<file path="src/rtl/bcd2binary_if.sv">
// Start/busy/done handshake bundle for the iterative BCD-to-binary converter.
interface bcd2binary_if #(
    parameter int DIGITS = 4,
    parameter int BIN_W  = 14
);
    logic                  start;
    logic [4*DIGITS-1:0]   bcd_input;
    logic [BIN_W-1:0]      binary_output;
    logic                  busy;
    logic                  done;
    logic                  err;

    modport master (
        output start, bcd_input,
        input  binary_output, busy, done, err
    );

    modport slave (
        input  start, bcd_input,
        output binary_output, busy, done, err
    );
endinterface

</file>
<file path="src/rtl/bcd2binary.sv">
// Iterative BCD-to-binary converter (reverse double-dabble), one bit per cycle.
// Optional digit validity check enabled by BCD2BINARY_DIGIT_CHECK_EN.
module bcd2binary #(
    parameter int DIGITS = 4,
    parameter int BIN_W  = 14
) (
    input  logic        clk,
    input  logic        rst,
    bcd2binary_if.slave bus
);
    localparam int BCD_W = 4 * DIGITS;
    localparam int CNT_W = (BIN_W > 2) ? $clog2(BIN_W) : 1;
    localparam logic [CNT_W-1:0] LAST = CNT_W'(BIN_W - 1);

    typedef enum logic [1:0] {
        IDLE  = 2'd0,
        SHIFT = 2'd1,
        DONE  = 2'd2
    } state_t;

    state_t             state_q;
    logic [BCD_W-1:0]   bcd_q, bcd_d;
    logic [BIN_W-1:0]   bin_q, bin_d;
    logic [BIN_W-1:0]   out_q;
    logic [CNT_W-1:0]   cnt_q;
    logic               busy_q;
    logic               done_q;

    // Shift and per-nibble correction fused into one next-state value
    always_comb begin
        {bcd_d, bin_d} = {bcd_q, bin_q} >> 1;
        for (int i = 0; i < DIGITS; i++) begin
            if (bcd_d[4*i +: 4] >= 4'd8) begin
                bcd_d[4*i +: 4] = bcd_d[4*i +: 4] - 4'd3;
            end
        end
    end

`ifdef BCD2BINARY_DIGIT_CHECK_EN
    logic err_q;
    logic bad_q;

    function automatic logic has_bad_digit(input logic [BCD_W-1:0] v);
        logic b;
        b = 1'b0;
        for (int i = 0; i < DIGITS; i++) begin
            if (v[4*i +: 4] > 4'd9) b = 1'b1;
        end
        return b;
    endfunction
`endif

    always_ff @(posedge clk) begin
        if (rst) begin
            state_q <= IDLE;
            bcd_q   <= '0;
            bin_q   <= '0;
            out_q   <= '0;
            cnt_q   <= '0;
            busy_q  <= 1'b0;
            done_q  <= 1'b0;
`ifdef BCD2BINARY_DIGIT_CHECK_EN
            err_q   <= 1'b0;
            bad_q   <= 1'b0;
`endif
        end else begin
            unique case (state_q)
                IDLE: begin
                    done_q <= 1'b0;
                    if (bus.start) begin
                        bcd_q  <= bus.bcd_input;
                        bin_q  <= '0;
                        cnt_q  <= '0;
                        busy_q <= 1'b1;
`ifdef BCD2BINARY_DIGIT_CHECK_EN
                        err_q  <= 1'b0;
                        if (has_bad_digit(bus.bcd_input)) begin
                            bad_q   <= 1'b1;
                            state_q <= DONE;
                        end else begin
                            bad_q   <= 1'b0;
                            state_q <= SHIFT;
                        end
`else
                        state_q <= SHIFT;
`endif
                    end
                end
                SHIFT: begin
                    bcd_q <= bcd_d;
                    bin_q <= bin_d;
                    if (cnt_q == LAST) begin
                        state_q <= DONE;
                    end else begin
                        cnt_q <= cnt_q + 1'b1;
                    end
                end
                DONE: begin
`ifdef BCD2BINARY_DIGIT_CHECK_EN
                    out_q <= bad_q ? '0 : bin_q;
                    err_q <= bad_q;
`else
                    out_q <= bin_q;
`endif
                    done_q  <= 1'b1;
                    busy_q  <= 1'b0;
                    state_q <= IDLE;
                end
                default: begin
                    state_q <= IDLE;
                end
            endcase
        end
    end

    assign bus.binary_output = out_q;
    assign bus.busy          = busy_q;
    assign bus.done          = done_q;
`ifdef BCD2BINARY_DIGIT_CHECK_EN
    assign bus.err           = err_q;
`else
    assign bus.err           = 1'b0;
`endif
endmodule

</file>
<file path="src/flat_wrapper.sv">
// flat-port wrapper written by rule: the top's interface ports become plain ports
module bcd2binary_flat 
#(
    parameter int DIGITS = 4,
    parameter int BIN_W  = 14
)
  (clk, rst, bus_start, bus_bcd_input, bus_binary_output, bus_busy, bus_done, bus_err);
  bcd2binary_if #(.DIGITS(DIGITS), .BIN_W(BIN_W)) bus_i ();
  input  logic clk;
  input  logic rst;
  input wire logic [$bits(bus_i.start)-1:0] bus_start;
  input wire logic [$bits(bus_i.bcd_input)-1:0] bus_bcd_input;
  output wire logic [$bits(bus_i.binary_output)-1:0] bus_binary_output;
  output wire logic [$bits(bus_i.busy)-1:0] bus_busy;
  output wire logic [$bits(bus_i.done)-1:0] bus_done;
  output wire logic [$bits(bus_i.err)-1:0] bus_err;
  assign bus_i.start = bus_start;
  assign bus_i.bcd_input = bus_bcd_input;
  assign bus_binary_output = bus_i.binary_output;
  assign bus_busy = bus_i.busy;
  assign bus_done = bus_i.done;
  assign bus_err = bus_i.err;
  bcd2binary #(.DIGITS(DIGITS), .BIN_W(BIN_W)) u_core (.clk(clk), .rst(rst), .bus(bus_i));
endmodule
</file>
<file path="config.mk">
export PLATFORM = asap7
export DESIGN_NAME = bcd2binary_flat
export DESIGN_NICKNAME = d
export VERILOG_FILES = /design/src/rtl/bcd2binary_if.sv /design/src/rtl/bcd2binary.sv /design/src/flat_wrapper.sv
export SDC_FILE = /design/constraint.sdc
export NUM_CORES = 1
export LEC_CHECK = 0
export ABC_CLOCK_PERIOD_IN_PS = 450
export BUFFER_PORTS_ARGS = -buffer_cell BUFx2_ASAP7_75t_R
export CORE_MARGIN = 1
export CORE_UTILIZATION = 55
export CORNER = WC
export DETAILED_ROUTE_END_ITERATION = 10
export HOLD_SLACK_MARGIN = 15.0
export PLACE_DENSITY = 0.87
export SKIP_CTS_REPAIR_TIMING = 1
export SYNTH_ARGS = -nofsm -noshare
export SYNTH_HDL_FRONTEND = slang
export SYNTH_SLANG_ARGS = --single-unit
</file>
<file path="constraint.sdc">
# times in ps, capacitances in fF
create_clock -name clk -period 450 [get_ports clk]
set_input_delay 90 -clock clk [delete_from_list [all_inputs] [get_ports clk]]
set_output_delay 90 -clock clk [all_outputs]
set_load 1 [all_outputs]
</file>
## Yosys cells after proc, flatten, opt, wreduce, memory -nomap -nowiden

Cells that the tools add are included.

- Output and inout port bits: 17
- Bits in registers: 52
- Logic and storage cells: 46
- Input bits: 19

- $lt $le $gt $ge: 4
- Muxes and demuxes: 17
- Reduce and logical (&&, ||, !) cells: 7
- Equal/unequal tests: 6
- Add/subtract/negate cells: 5

Operators by type and width:

| operator | count |
|---|---|
| 16-bit case mux with 2 select lines | 1 |
| 14-bit case mux with 2 select lines | 1 |
| 4-bit two-way mux | 6 |
| 16-bit two-way mux | 1 |
| 14-bit two-way mux | 1 |
| 4-bit greater-or-equal comparator, second input constant | 3 |
| 4-bit by 2-bit subtractor with 4-bit output, second input constant | 3 |
| 4-bit case mux with 2 select lines | 1 |
| 2-bit AND reduction | 3 |
| 4-bit by 1-bit adder with 4-bit output, second input constant | 1 |
| 4-bit == test, second input constant | 1 |
| 3-bit by 4-bit greater-or-equal comparator with 1-bit output, second input constant | 1 |
| 2-bit two-way mux | 2 |
| 2-bit inequality test, second input constant | 2 |
| 1-bit case mux with 2 select lines | 2 |
| 2-bit case mux with 2 select lines | 1 |
| 2-bit nonzero test | 2 |
| 3-bit by 2-bit subtractor with 4-bit output, second input constant | 1 |
| 3-bit AND reduction | 1 |
| 2-bit by 1-bit == test with 1-bit output, second input constant | 1 |
| 2-bit == test, second input constant | 1 |
| 2-bit logical NOT | 1 |
| 2-bit by 1-bit inequality test with 1-bit output, second input constant | 1 |
| 1-bit two-way mux | 1 |

## Logic depth before layout (Yosys ltp)

Gate-level depths: netlist (run 1).

- Word-level depth: 3
- Mapped depth: 6
- Gate-level depth less buffers: 4

## Worst setup path before layout (run 1)

Ideal clock, no wire load.

- Kind: reg-to-reg
- Start point: reg u_core.state_q[1]
- End point: reg u_core.out_q[10], in the netlist u_core.bus.binary_output[10]
- Cell stages (with the launch flop): 7
- Buffers on the path: 3
- Required time: 422.4 ps
- Period minus slack after synthesis: 331.7 ps
- Setup slack: 118.3 ps
- Data arrival time: 304.1 ps
- Setup time: 27.6 ps
- Path through: DFFHQNx1 -> INVx2 -> AND2x2 -> BUFx6f -> BUFx6f -> OA211x2 -> BUFx2

- Longest elaborated chain between the ends: 1

Ends and longest elaborated chain:

| what | line | source |
|---|---|---|
| start, declared | bcd2binary.sv:21 | `state_t state_q;` |
| start signal, assigned | bcd2binary.sv:55 | `state_q <= IDLE;` |
| start signal, assigned | bcd2binary.sv:85 | `state_q <= SHIFT;` |
| start signal, assigned | bcd2binary.sv:93 | `state_q <= DONE;` |
| 2-bit == test | bcd2binary.sv:67 | `unique case (state_q)` |
| end signal, assigned | bcd2binary.sv:103 | `out_q <= bin_q;` |
| end, declared | bcd2binary.sv:24 | `logic [BIN_W-1:0] out_q;` |

Every way passes these cells.
A chain may end at the register's enable or synchronous reset.

## Worst setup path in the final report (run 1)

- Start point: reg u_core.state_q[0]
- End point: reg u_core.out_q[1], in the netlist u_core.bus.binary_output[1]

The elaborated chain is that of the path after synthesis.

==> impl_metrics.csv, run 1 <==
group,metric,value,unit
run_status,outcome,"finished clean",
cells_and_area,area_delta_synth_final,7.174,%
setup_path,r2r_end,"u_core.bus.binary_output[1]",
setup_path,r2r_slack,58,ps
hold_path,hold_class,"in -> reg",
drt,ant_nets,0,
drt,first_pass_iters,2,
sta,fin_skew,11.41,ps
setup_path,regToRegStartpoint,"u_core.state_q[0]",
drt,vias_per_cell,6.665,
cts,cts_buffers,5,
placement,numPortBuffers,34,
sta,fin_ws,58.28,ps
cts,clk_pin_slew,78,ps
setup_path,arrival,459,ps
pwr,power,210.5,uW
global_route,grt_pass1_wl,937,microns
cells_and_area,antennaDiodeCount,0,
yosys,ys_warn_count,1,
hold_path,hp-start,"rst",
die,io_pins,36,
placement,placed_area,37.53,sq um
setup_path,crit_required,517,ps
setup_path,rr_worst_depth,3,
setup_path,startpoint_type,"flop",
pwr,p_leak,0.4407,uW
sta,tns,0,ps
yosys,ys_seq_elements,52,
setup_path,crit_path_max_fanout,29,
yosys,synthArstFlopShare,0,
yosys,synth_cells,266,
cells_and_area,final_common_cell,"DFFHQNx1",
cts,max-clock-path-buffers,2,
hold_path,worstHoldPathCells,2,
setup_path,path_class,"reg -> reg",
cts,htreeDepth,2,
hold_path,hold_path_end,"u_core.cnt_q[1]",
drt,drc_errors,0,
die,dieArea,102.2,sq um
drt,routedWlPerCell,1.644,microns
global_route,grt_overflow,0,
cells_and_area,nets,294,
sta,final_hold_viol_count,0,
sta,relSlewSlack,0.3404,
cells_and_area,final_cell_mix,"DFFHQNx1, BUFx2, INVx1, OA211x2, NAND2x1",
cts,cts_tree,"built",
die,core,63.00,sq um
global_route,grt_use_total,0.07014,
sta,worst-slew-pin-transition,211.1,ps
cts,cts-root-buf,"BUFx2",
sta,rsz0062_at_grt,"no",
die,initial_core_util,0.5742,
placement,dp_slack,76.87,ps
global_route,grt_pass1_vias,2148,
yosys,synth_area,36.17,sq um
die,fp-row-count,29,
yosys,avgSynthCellArea,0.1360,sq um
cts,cts.sink_count,52,
global_route,grt_max_degree,30,
drt,first_iter_violations,60,
yosys,synth_top_area_frac,0.4192,
die,chipWidth,10.11,microns
placement,dp_hpwl,390,microns
sta,holdWs,21.72,ps
sta,finalSetupViolations,0,
cells_and_area,drive_gt1_frac,0.3514,
job,cap_viol_max_count,0,
pwr,ir_drop,0.001955,V
sta,fin_crit,391.7,ps
setup_path,worstSetupEndpointType,"flop",
sta,period_share,0.8705,
drt,vias,2226,
sta,slew_viol_final,0,
die,die_h,10.11,microns
placement,gp_congestion,0.5051,
yosys,synthFlopType,"DFFHQNx1",
cells_and_area,fin_area,38.77,sq um
drt,routed_wl,549,microns
yosys,ys_seq_area_frac,0.4192,
yosys,synth_area_leader_cell,"DFFHQNx1",
yosys,synth_area_leaders,"DFFHQNx1, OA211x2, OAI22x1, NAND2x1, BUFx2",
yosys,yosysUniqueCellTypes,29,
cts,insertion_delay,90,ps
pwr,power_density,5429,mW/mm^2
yosys,syn-num-nets,285,
sta,timing.fmax,2553,MHz
## synth_stat cells (all sizes together), types with 3 or more instances
library cell	n
OAI21	9
AOI211	4
AO21	10
OAI22	15
NOR2	6
OA21	9
AOI221	4
DFFHQN	52
AO32	3
BUF	38
INV	34
XOR2	5
AND3	3
OR3	8
AND2	4
OA211	26
NAND2	22
AOI21	3
## final cells by class
cell class | instances | area [sq um]
Fill cell | 316 | 24.23
Multi-Input combinational cell | 141 | 16.18
Sequential cell | 52 | 15.16
Timing Repair Buffer | 40 | 2.931
Tap cell | 58 | 1.691
Inverter | 34 | 1.516
Clock buffer | 6 | 0.8019
Clock inverter | 2 | 0.4374
Tie cell | 1 | 0.04374
## sequential cells by signal (all words and copies together), names as in the netlist
register                  flops
u_core.state_q                2
u_core.bus.done               1
u_core.bcd_q                 16
u_core.bus.binary_output     14
u_core.cnt_q                  4
u_core.bus.busy               1
u_core.bin_q                 14
## power breakdown
group	internal [uW]	switching (uW)	total, uW
Sequential	112	5.01	117
Clock	29.6	37.6	67.2
Combinational	13.3	12.7	26.2
Total	155	55.2	210
## routing by layer
metal,vias up,part of all wire,global-route usage,routed length (microns)
M1,913,-,-,-
M2,1194,0.40,0.1588,218
M3,94,0.47,0.1329,260
M4,25,0.080,0.02474,44
M5,0,0.046,0.02663,25
M6,0,0,0,0
M7,-,0,0,0
## critical path, stage by stage (launching register included)
cell and delay (ps):
DFFHQNx1 102, BUFx3 69, AND2x2 117, OA211x2 71
## how the worst max path moves through the flow
stage / slack, ps / depth (start not counted) / start / endpoint
after floorplan: 118 / 6 / u_core.state_q[1] / u_core.bus.binary_output[10]
after global placement: 79 / 3 / u_core.state_q[0] / u_core.bus.binary_output[0]
after detailed placement: 77 / 3 / u_core.state_q[0] / u_core.bus.binary_output[6]
after CTS: 61 / 3 / u_core.state_q[0] / u_core.bus.binary_output[1]
after global routing: 48 / 3 / u_core.state_q[0] / u_core.bus.binary_output[1]
final: 58 / 3 / u_core.state_q[0] / u_core.bus.binary_output[1]
## metrics by stage
stage | instances | util
6_report | 334 | 0.6154
5_1_grt | 334 | 0.6154
4_1_cts | 334 | 0.6154
3_5_place_dp | 326 | 0.5957
3_3_place_gp | 326 | 0.5957
2_1_floorplan | 266 | -
## cell families (layout without fill, tap and decap cells)
family,after synthesis,after routing,share of synthesized area
AO/OA/AOI/OAI,87,87,0.3003
buffers and inverters,72,82,0.1322
flip-flops,52,52,0.4192
AND/OR/NAND/NOR,47,47,0.1161
XOR/XNOR,7,7,0.03104
other,1,1,0.001209
(Power assumes the default switching activity.)
==> inputs of run 2 (changes only) <==
- ABC_CLOCK_PERIOD_IN_PS: 450 -> 330
- CORE_UTILIZATION: 55 -> 52
- PLACE_DENSITY: 0.87 -> 0.86
- SETUP_SLACK_MARGIN: unset -> 5.0
- clock period: 450 -> 330 ps (I/O delays scaled with it)
==> impl_metrics.csv, run 2 (synthesis gave the netlist of run 1 again) <==
group,metric,value,unit
drt,first_iter_violations,48,
setup_path,crit_path_max_fanout,6,
setup_path,path_delay_family,"flip-flops",
setup_path,crit_required,398,ps
pwr,ir_drop,0.002764,V
global_route,grt_pass1_wl,926,microns
drt,ant_nets,0,
sta,rsz0062_at_grt,"yes",
cells_and_area,area_delta_synth_final,15.03,%
cts,cts-root-buf,"BUFx2",
job,cap_viol_max_count,0,
sta,finalSetupViolations,0,
placement,gp_congestion,0.4959,
cells_and_area,final_common_cell,"BUFx2",
sta,worst-slew-pin-transition,119.4,ps
cells_and_area,antennaDiodeCount,0,
cells_and_area,layoutNonFillerInstCount,360,
sta,tns,0,ps
cells_and_area,drive_gt1_frac,0.4067,
cells_and_area,largest_reg_flops,16,
drt,vias_per_cell,6.739,
drt,routedWlPerCell,1.653,microns
global_route,grt_use_total,0.06500,
drt,first_pass_iters,2,
run_status,outcome,"finished clean",
global_route,grt_max_degree,30,
setup_path,worst-path-buf-inv,2,
die,die_h,10.34,microns
die,fp-row-count,30,
global_route,grt_pass1_vias,2140,
cts,cts.sink_count,52,
cts,cts_tree,"built",
sta,final_hold_viol_count,0,
cts,cts_buffers,5,
die,initial_core_util,0.5405,
drt,vias,2426,
die,chipWidth,10.34,microns
placement,numPortBuffers,34,
pwr,p_leak,0.4959,uW
sta,fin_skew,11.19,ps
pwr,power,294.9,uW
sta,period_share,0.9888,
cts,insertion_delay,92,ps
setup_path,crit_chain,"INVx2 -> OAI21x1 -> BUFx6f -> AO221x1 -> AOI21x1",
sta,timing.fmax,3065,MHz
setup_path,slowest_stage,"DFFHQNx1",
sta,fin_crit,326.3,ps
die,io_pins,36,
cts,htreeDepth,2,
pwr,power_density,7088,mW/mm^2
placement,dp_cells,331,
cells_and_area,regMostFlops,"u_core.bcd_q",
die,dieArea,106.9,sq um
die,core,66.92,sq um
placement,dp_hpwl,397.3,microns
setup_path,worstSetupEndpointType,"flop",
cts,clk_pin_slew,81,ps
setup_path,max_stage_delay,114,ps
global_route,grt_overflow,0,
hold_path,hold_class,"in -> reg",
setup_path,startpoint_type,"flop",
drt,drc_errors,0,
cells_and_area,nFillCells,322,
sta,holdWs,19.34,ps
setup_path,arrival,395,ps
cts,max-clock-path-buffers,2,
cells_and_area,final_cell_mix,"BUFx2, DFFHQNx1, INVx1, OA211x2, NAND2x1",
setup_path,path_class,"reg -> reg",
sta,relSlewSlack,0.6270,
drt,routed_wl,595,microns
cells_and_area,nets,318,
sta,slew_viol_final,0,
[run 2: cell count changes in the layout (fill, tap and decap cells not counted), moves of 2 or more]
cell,change
BUFx2,+12
INVx5,+2
BUFx6f,+8
NAND2x2,+3
[run 2: layer usage]
| layer | GRT usage | vias up | wire length, microns |
|---|---|---|---|
| M7 | 0 | - | 0 |
| M6 | 0 | 0 | 0 |
| M5 | 0.02726 | 0 | 27 |
| M4 | 0.02395 | 27 | 51 |
| M3 | 0.1277 | 128 | 290 |
| M2 | 0.1387 | 1305 | 225 |
| M1 | - | 966 | - |
[run 2: cell type report]
class                      count  area, sq um  share of cell area
inverter                      34        1.560             0.03749
sequential                    52        15.16              0.3644
timing repair buffer          60        4.972              0.1195
tie                            1      0.04374            0.001051
multi-input combinational    145        16.87              0.4054
clock inverter                 2       0.4520             0.01086
tap                           60        1.750             0.04205
clock buffer                   6       0.8019             0.01927
[run 2: worst min-delay path, cell delays in order]
cell	delay, ps
BUFx2	23
INVx1	10
AO221x1	33
AOI21x1	13
[run 2: worst paths after layout]
path	startpoint	endpoint	slack (ps)	cells past startpoint
max	u_core.state_q[0]	u_core.bcd_q[6]	4	5
min	bus_bcd_input[6]	u_core.bcd_q[6]	19	4
max reg2reg	u_core.state_q[0]	u_core.bcd_q[6]	4	5
min reg2reg	u_core.bcd_q[0]	u_core.bin_q[13]	75	1
[run 2: report_power, final]
group	leakage [uW]	switching, uW	internal, uW	total (uW)
combinational	0.341	19.5	23.1	43.0
sequential	0.136	7.05	153	160
clock	0.0187	51.5	40.7	92.2
[run 2: through the flow]
step / worst slack (ps) / utilization / cell area [sq um]
6_report: 3.685 / 0.6218 / 41.61
5_1_grt: -8.871 / 0.6218 / 41.61
4_1_cts: -16.35 / 0.5898 / 39.47
3_5_place_dp: -3.553 / 0.5710 / 38.21
3_3_place_gp: 6.944 / 0.5710 / 38.21
2_1_floorplan: 0.8453 / - / 36.23
==> inputs of run 3 (changes only) <==
- BUFFER_PORTS_ARGS: -buffer_cell BUFx2_ASAP7_75t_R -> -buffer_cell BUFx4_ASAP7_75t_R
==> impl_metrics.csv, run 3 (synthesis gave the netlist of run 1 again) <==
group,metric,value,unit
setup_path,r2r_slack,5,ps
job,cap_viol_max_count,0,
pwr,switching_power,76.50,uW
global_route,grt_use_m4,0.02320,
cells_and_area,final_common_cell,"DFFHQNx1",
cells_and_area,regMostFlops,"u_core.bcd_q",
drt,routed_wl,574,microns
pwr,ir_drop,0.001854,V
global_route,grt_overflow,0,
setup_path,startpoint_type,"flop",
sta,final_hold_viol_count,0,
cts,max-clock-path-buffers,2,
sta,worst-slew-pin-transition,123.7,ps
run_status,outcome,"finished clean",
setup_path,path_class,"reg -> reg",
cts,clk_pin_slew,81,ps
cells_and_area,nFillCells,339,
pwr,power,270.9,uW
global_route,gr-usage-m3,0.1337,
drt,drc_errors,0,
global_route,grt_pass1_vias,2205,
pwr,combPwrFrac,0.154,
setup_path,crit_path_max_fanout,11,
cells_and_area,fin_area,41.22,sq um
drt,vias,2303,
cells_and_area,nets,309,
die,fp-row-count,30,
pwr,p_leak,0.5126,uW
cells_and_area,final_cell_mix,"DFFHQNx1, BUFx4, INVx1, OA211x2, NAND2x1",
cells_and_area,area_delta_synth_final,13.95,%
drt,first_iter_violations,51,
sta,finalSetupViolations,0,
sta,timing.fmax,3074,MHz
sta,slew_viol_final,0,
cells_and_area,largest_reg_flops,16,
cts,cts_tree,"built",
cells_and_area,antennaDiodeCount,0,
setup_path,crit_chain,"INVx2 -> OAI21x1 -> BUFx6f -> AO221x1 -> AOI21x1",
sta,rsz0062_at_grt,"yes",
die,initial_core_util,0.5405,
cts,cts_buffers,5,
cells_and_area,drive_gt1_frac,0.3883,
cts,cts.sink_count,52,
global_route,grt_use_total,0.06632,
sta,relSlewSlack,0.6134,
cells_and_area,multi_input_area,16.48,sq um
cts,htreeDepth,2,
drt,vias_per_cell,6.561,
die,core,66.92,sq um
pwr,p_int,193.9,uW
placement,placed_area,39.28,sq um
pwr,swShare,0.2824,
die,die_h,10.34,microns
setup_path,path_delay_family,"compound AO/OA/AOI/OAI gates",
global_route,grt_max_degree,30,
placement,dp_hpwl,403.2,microns
placement,gp_congestion,0.4955,
die,dieArea,106.9,sq um
die,chipWidth,10.34,microns
drt,ant_nets,0,
cts,cts-root-buf,"BUFx2",
sta,fin_crit,325.3,ps
setup_path,worstSetupEndpointType,"flop",
global_route,grt_pass1_wl,942,microns
sta,fin_skew,12.59,ps
setup_path,max_stage_delay,108,ps
pwr,power_density,6572,mW/mm^2
pwr,seq_power_share,0.589,
global_route,top_usage_layer,"M2",
drt,first_pass_iters,4,
setup_path,crit_required,396,ps
setup_path,worst-path-buf-inv,2,
sta,period_share,0.9857,
drt,routedWlPerCell,1.635,microns
cts,insertion_delay,91,ps
die,io_pins,36,
setup_path,arrival,391,ps
pwr,clkPwrFrac,0.257,
hold_path,hold_class,"in -> reg",
cells_and_area,register_area,15.16,sq um
placement,numPortBuffers,34,
setup_path,slowest_stage,"DFFHQNx1",
global_route,grtUsagem2,0.1385,
==> run 3: cell type report <==
cell class                 instances  share of cell area
timing repair buffer              54              0.1302
tie                                1            0.001061
clock inverter                     3             0.01273
tap                               60             0.04245
sequential                        52              0.3679
clock buffer                       5            0.008843
multi-input combinational        142              0.3997
inverter                          34             0.03714
==> run 3: final timing paths <==
kind                                        start         endpoint  depth (start not counted)
worst max register to register  u_core.state_q[0]  u_core.bcd_q[6]                          5
worst min-delay path             bus_bcd_input[4]  u_core.bcd_q[4]                          4
worst max-delay path            u_core.state_q[0]  u_core.bcd_q[6]                          5
worst min register to register    u_core.bin_q[6]  u_core.bin_q[5]                          1
==> run 3: power by group through the flow <==
stage               logic (uW)  registers (uW)  clock network [uW]
floorplan                 33.6             164                   0
global placement          38.9             165                   0
detailed placement        39.3             165                   0
CTS                       39.4             160                70.2
global route              43.9             160                74.4
finish                    41.7             160                69.5
==> run 3: routing by layer <==
metal	routed length, microns	part of all wire
M7	0	0
M6	0	0
M5	26	0.045
M4	41	0.071
M3	282	0.49
M2	223	0.39
==> run 3: metrics by stage <==
stage                     setup WS, ps    util  TNS, ps  hold WS (ps)  std cells
after global routing            -6.665  0.6159   -9.077         23.03        351
after CTS                       -8.053  0.6002   -74.85         10.31        339
final                            4.731  0.6159        0         26.45        351
after floorplan                 0.8453       -        0         80.16        266
after global placement           14.46  0.5869        0         82.96        331
after detailed placement         6.036  0.5869        0         84.01        331
==> run 3: worst register-to-register path: cells and delay by family (launching register included) <==
family,cells,stage delay (ps)
buffers and inverters,2,78
DFF,1,108
AOI/OAI and AO/OA,3,114
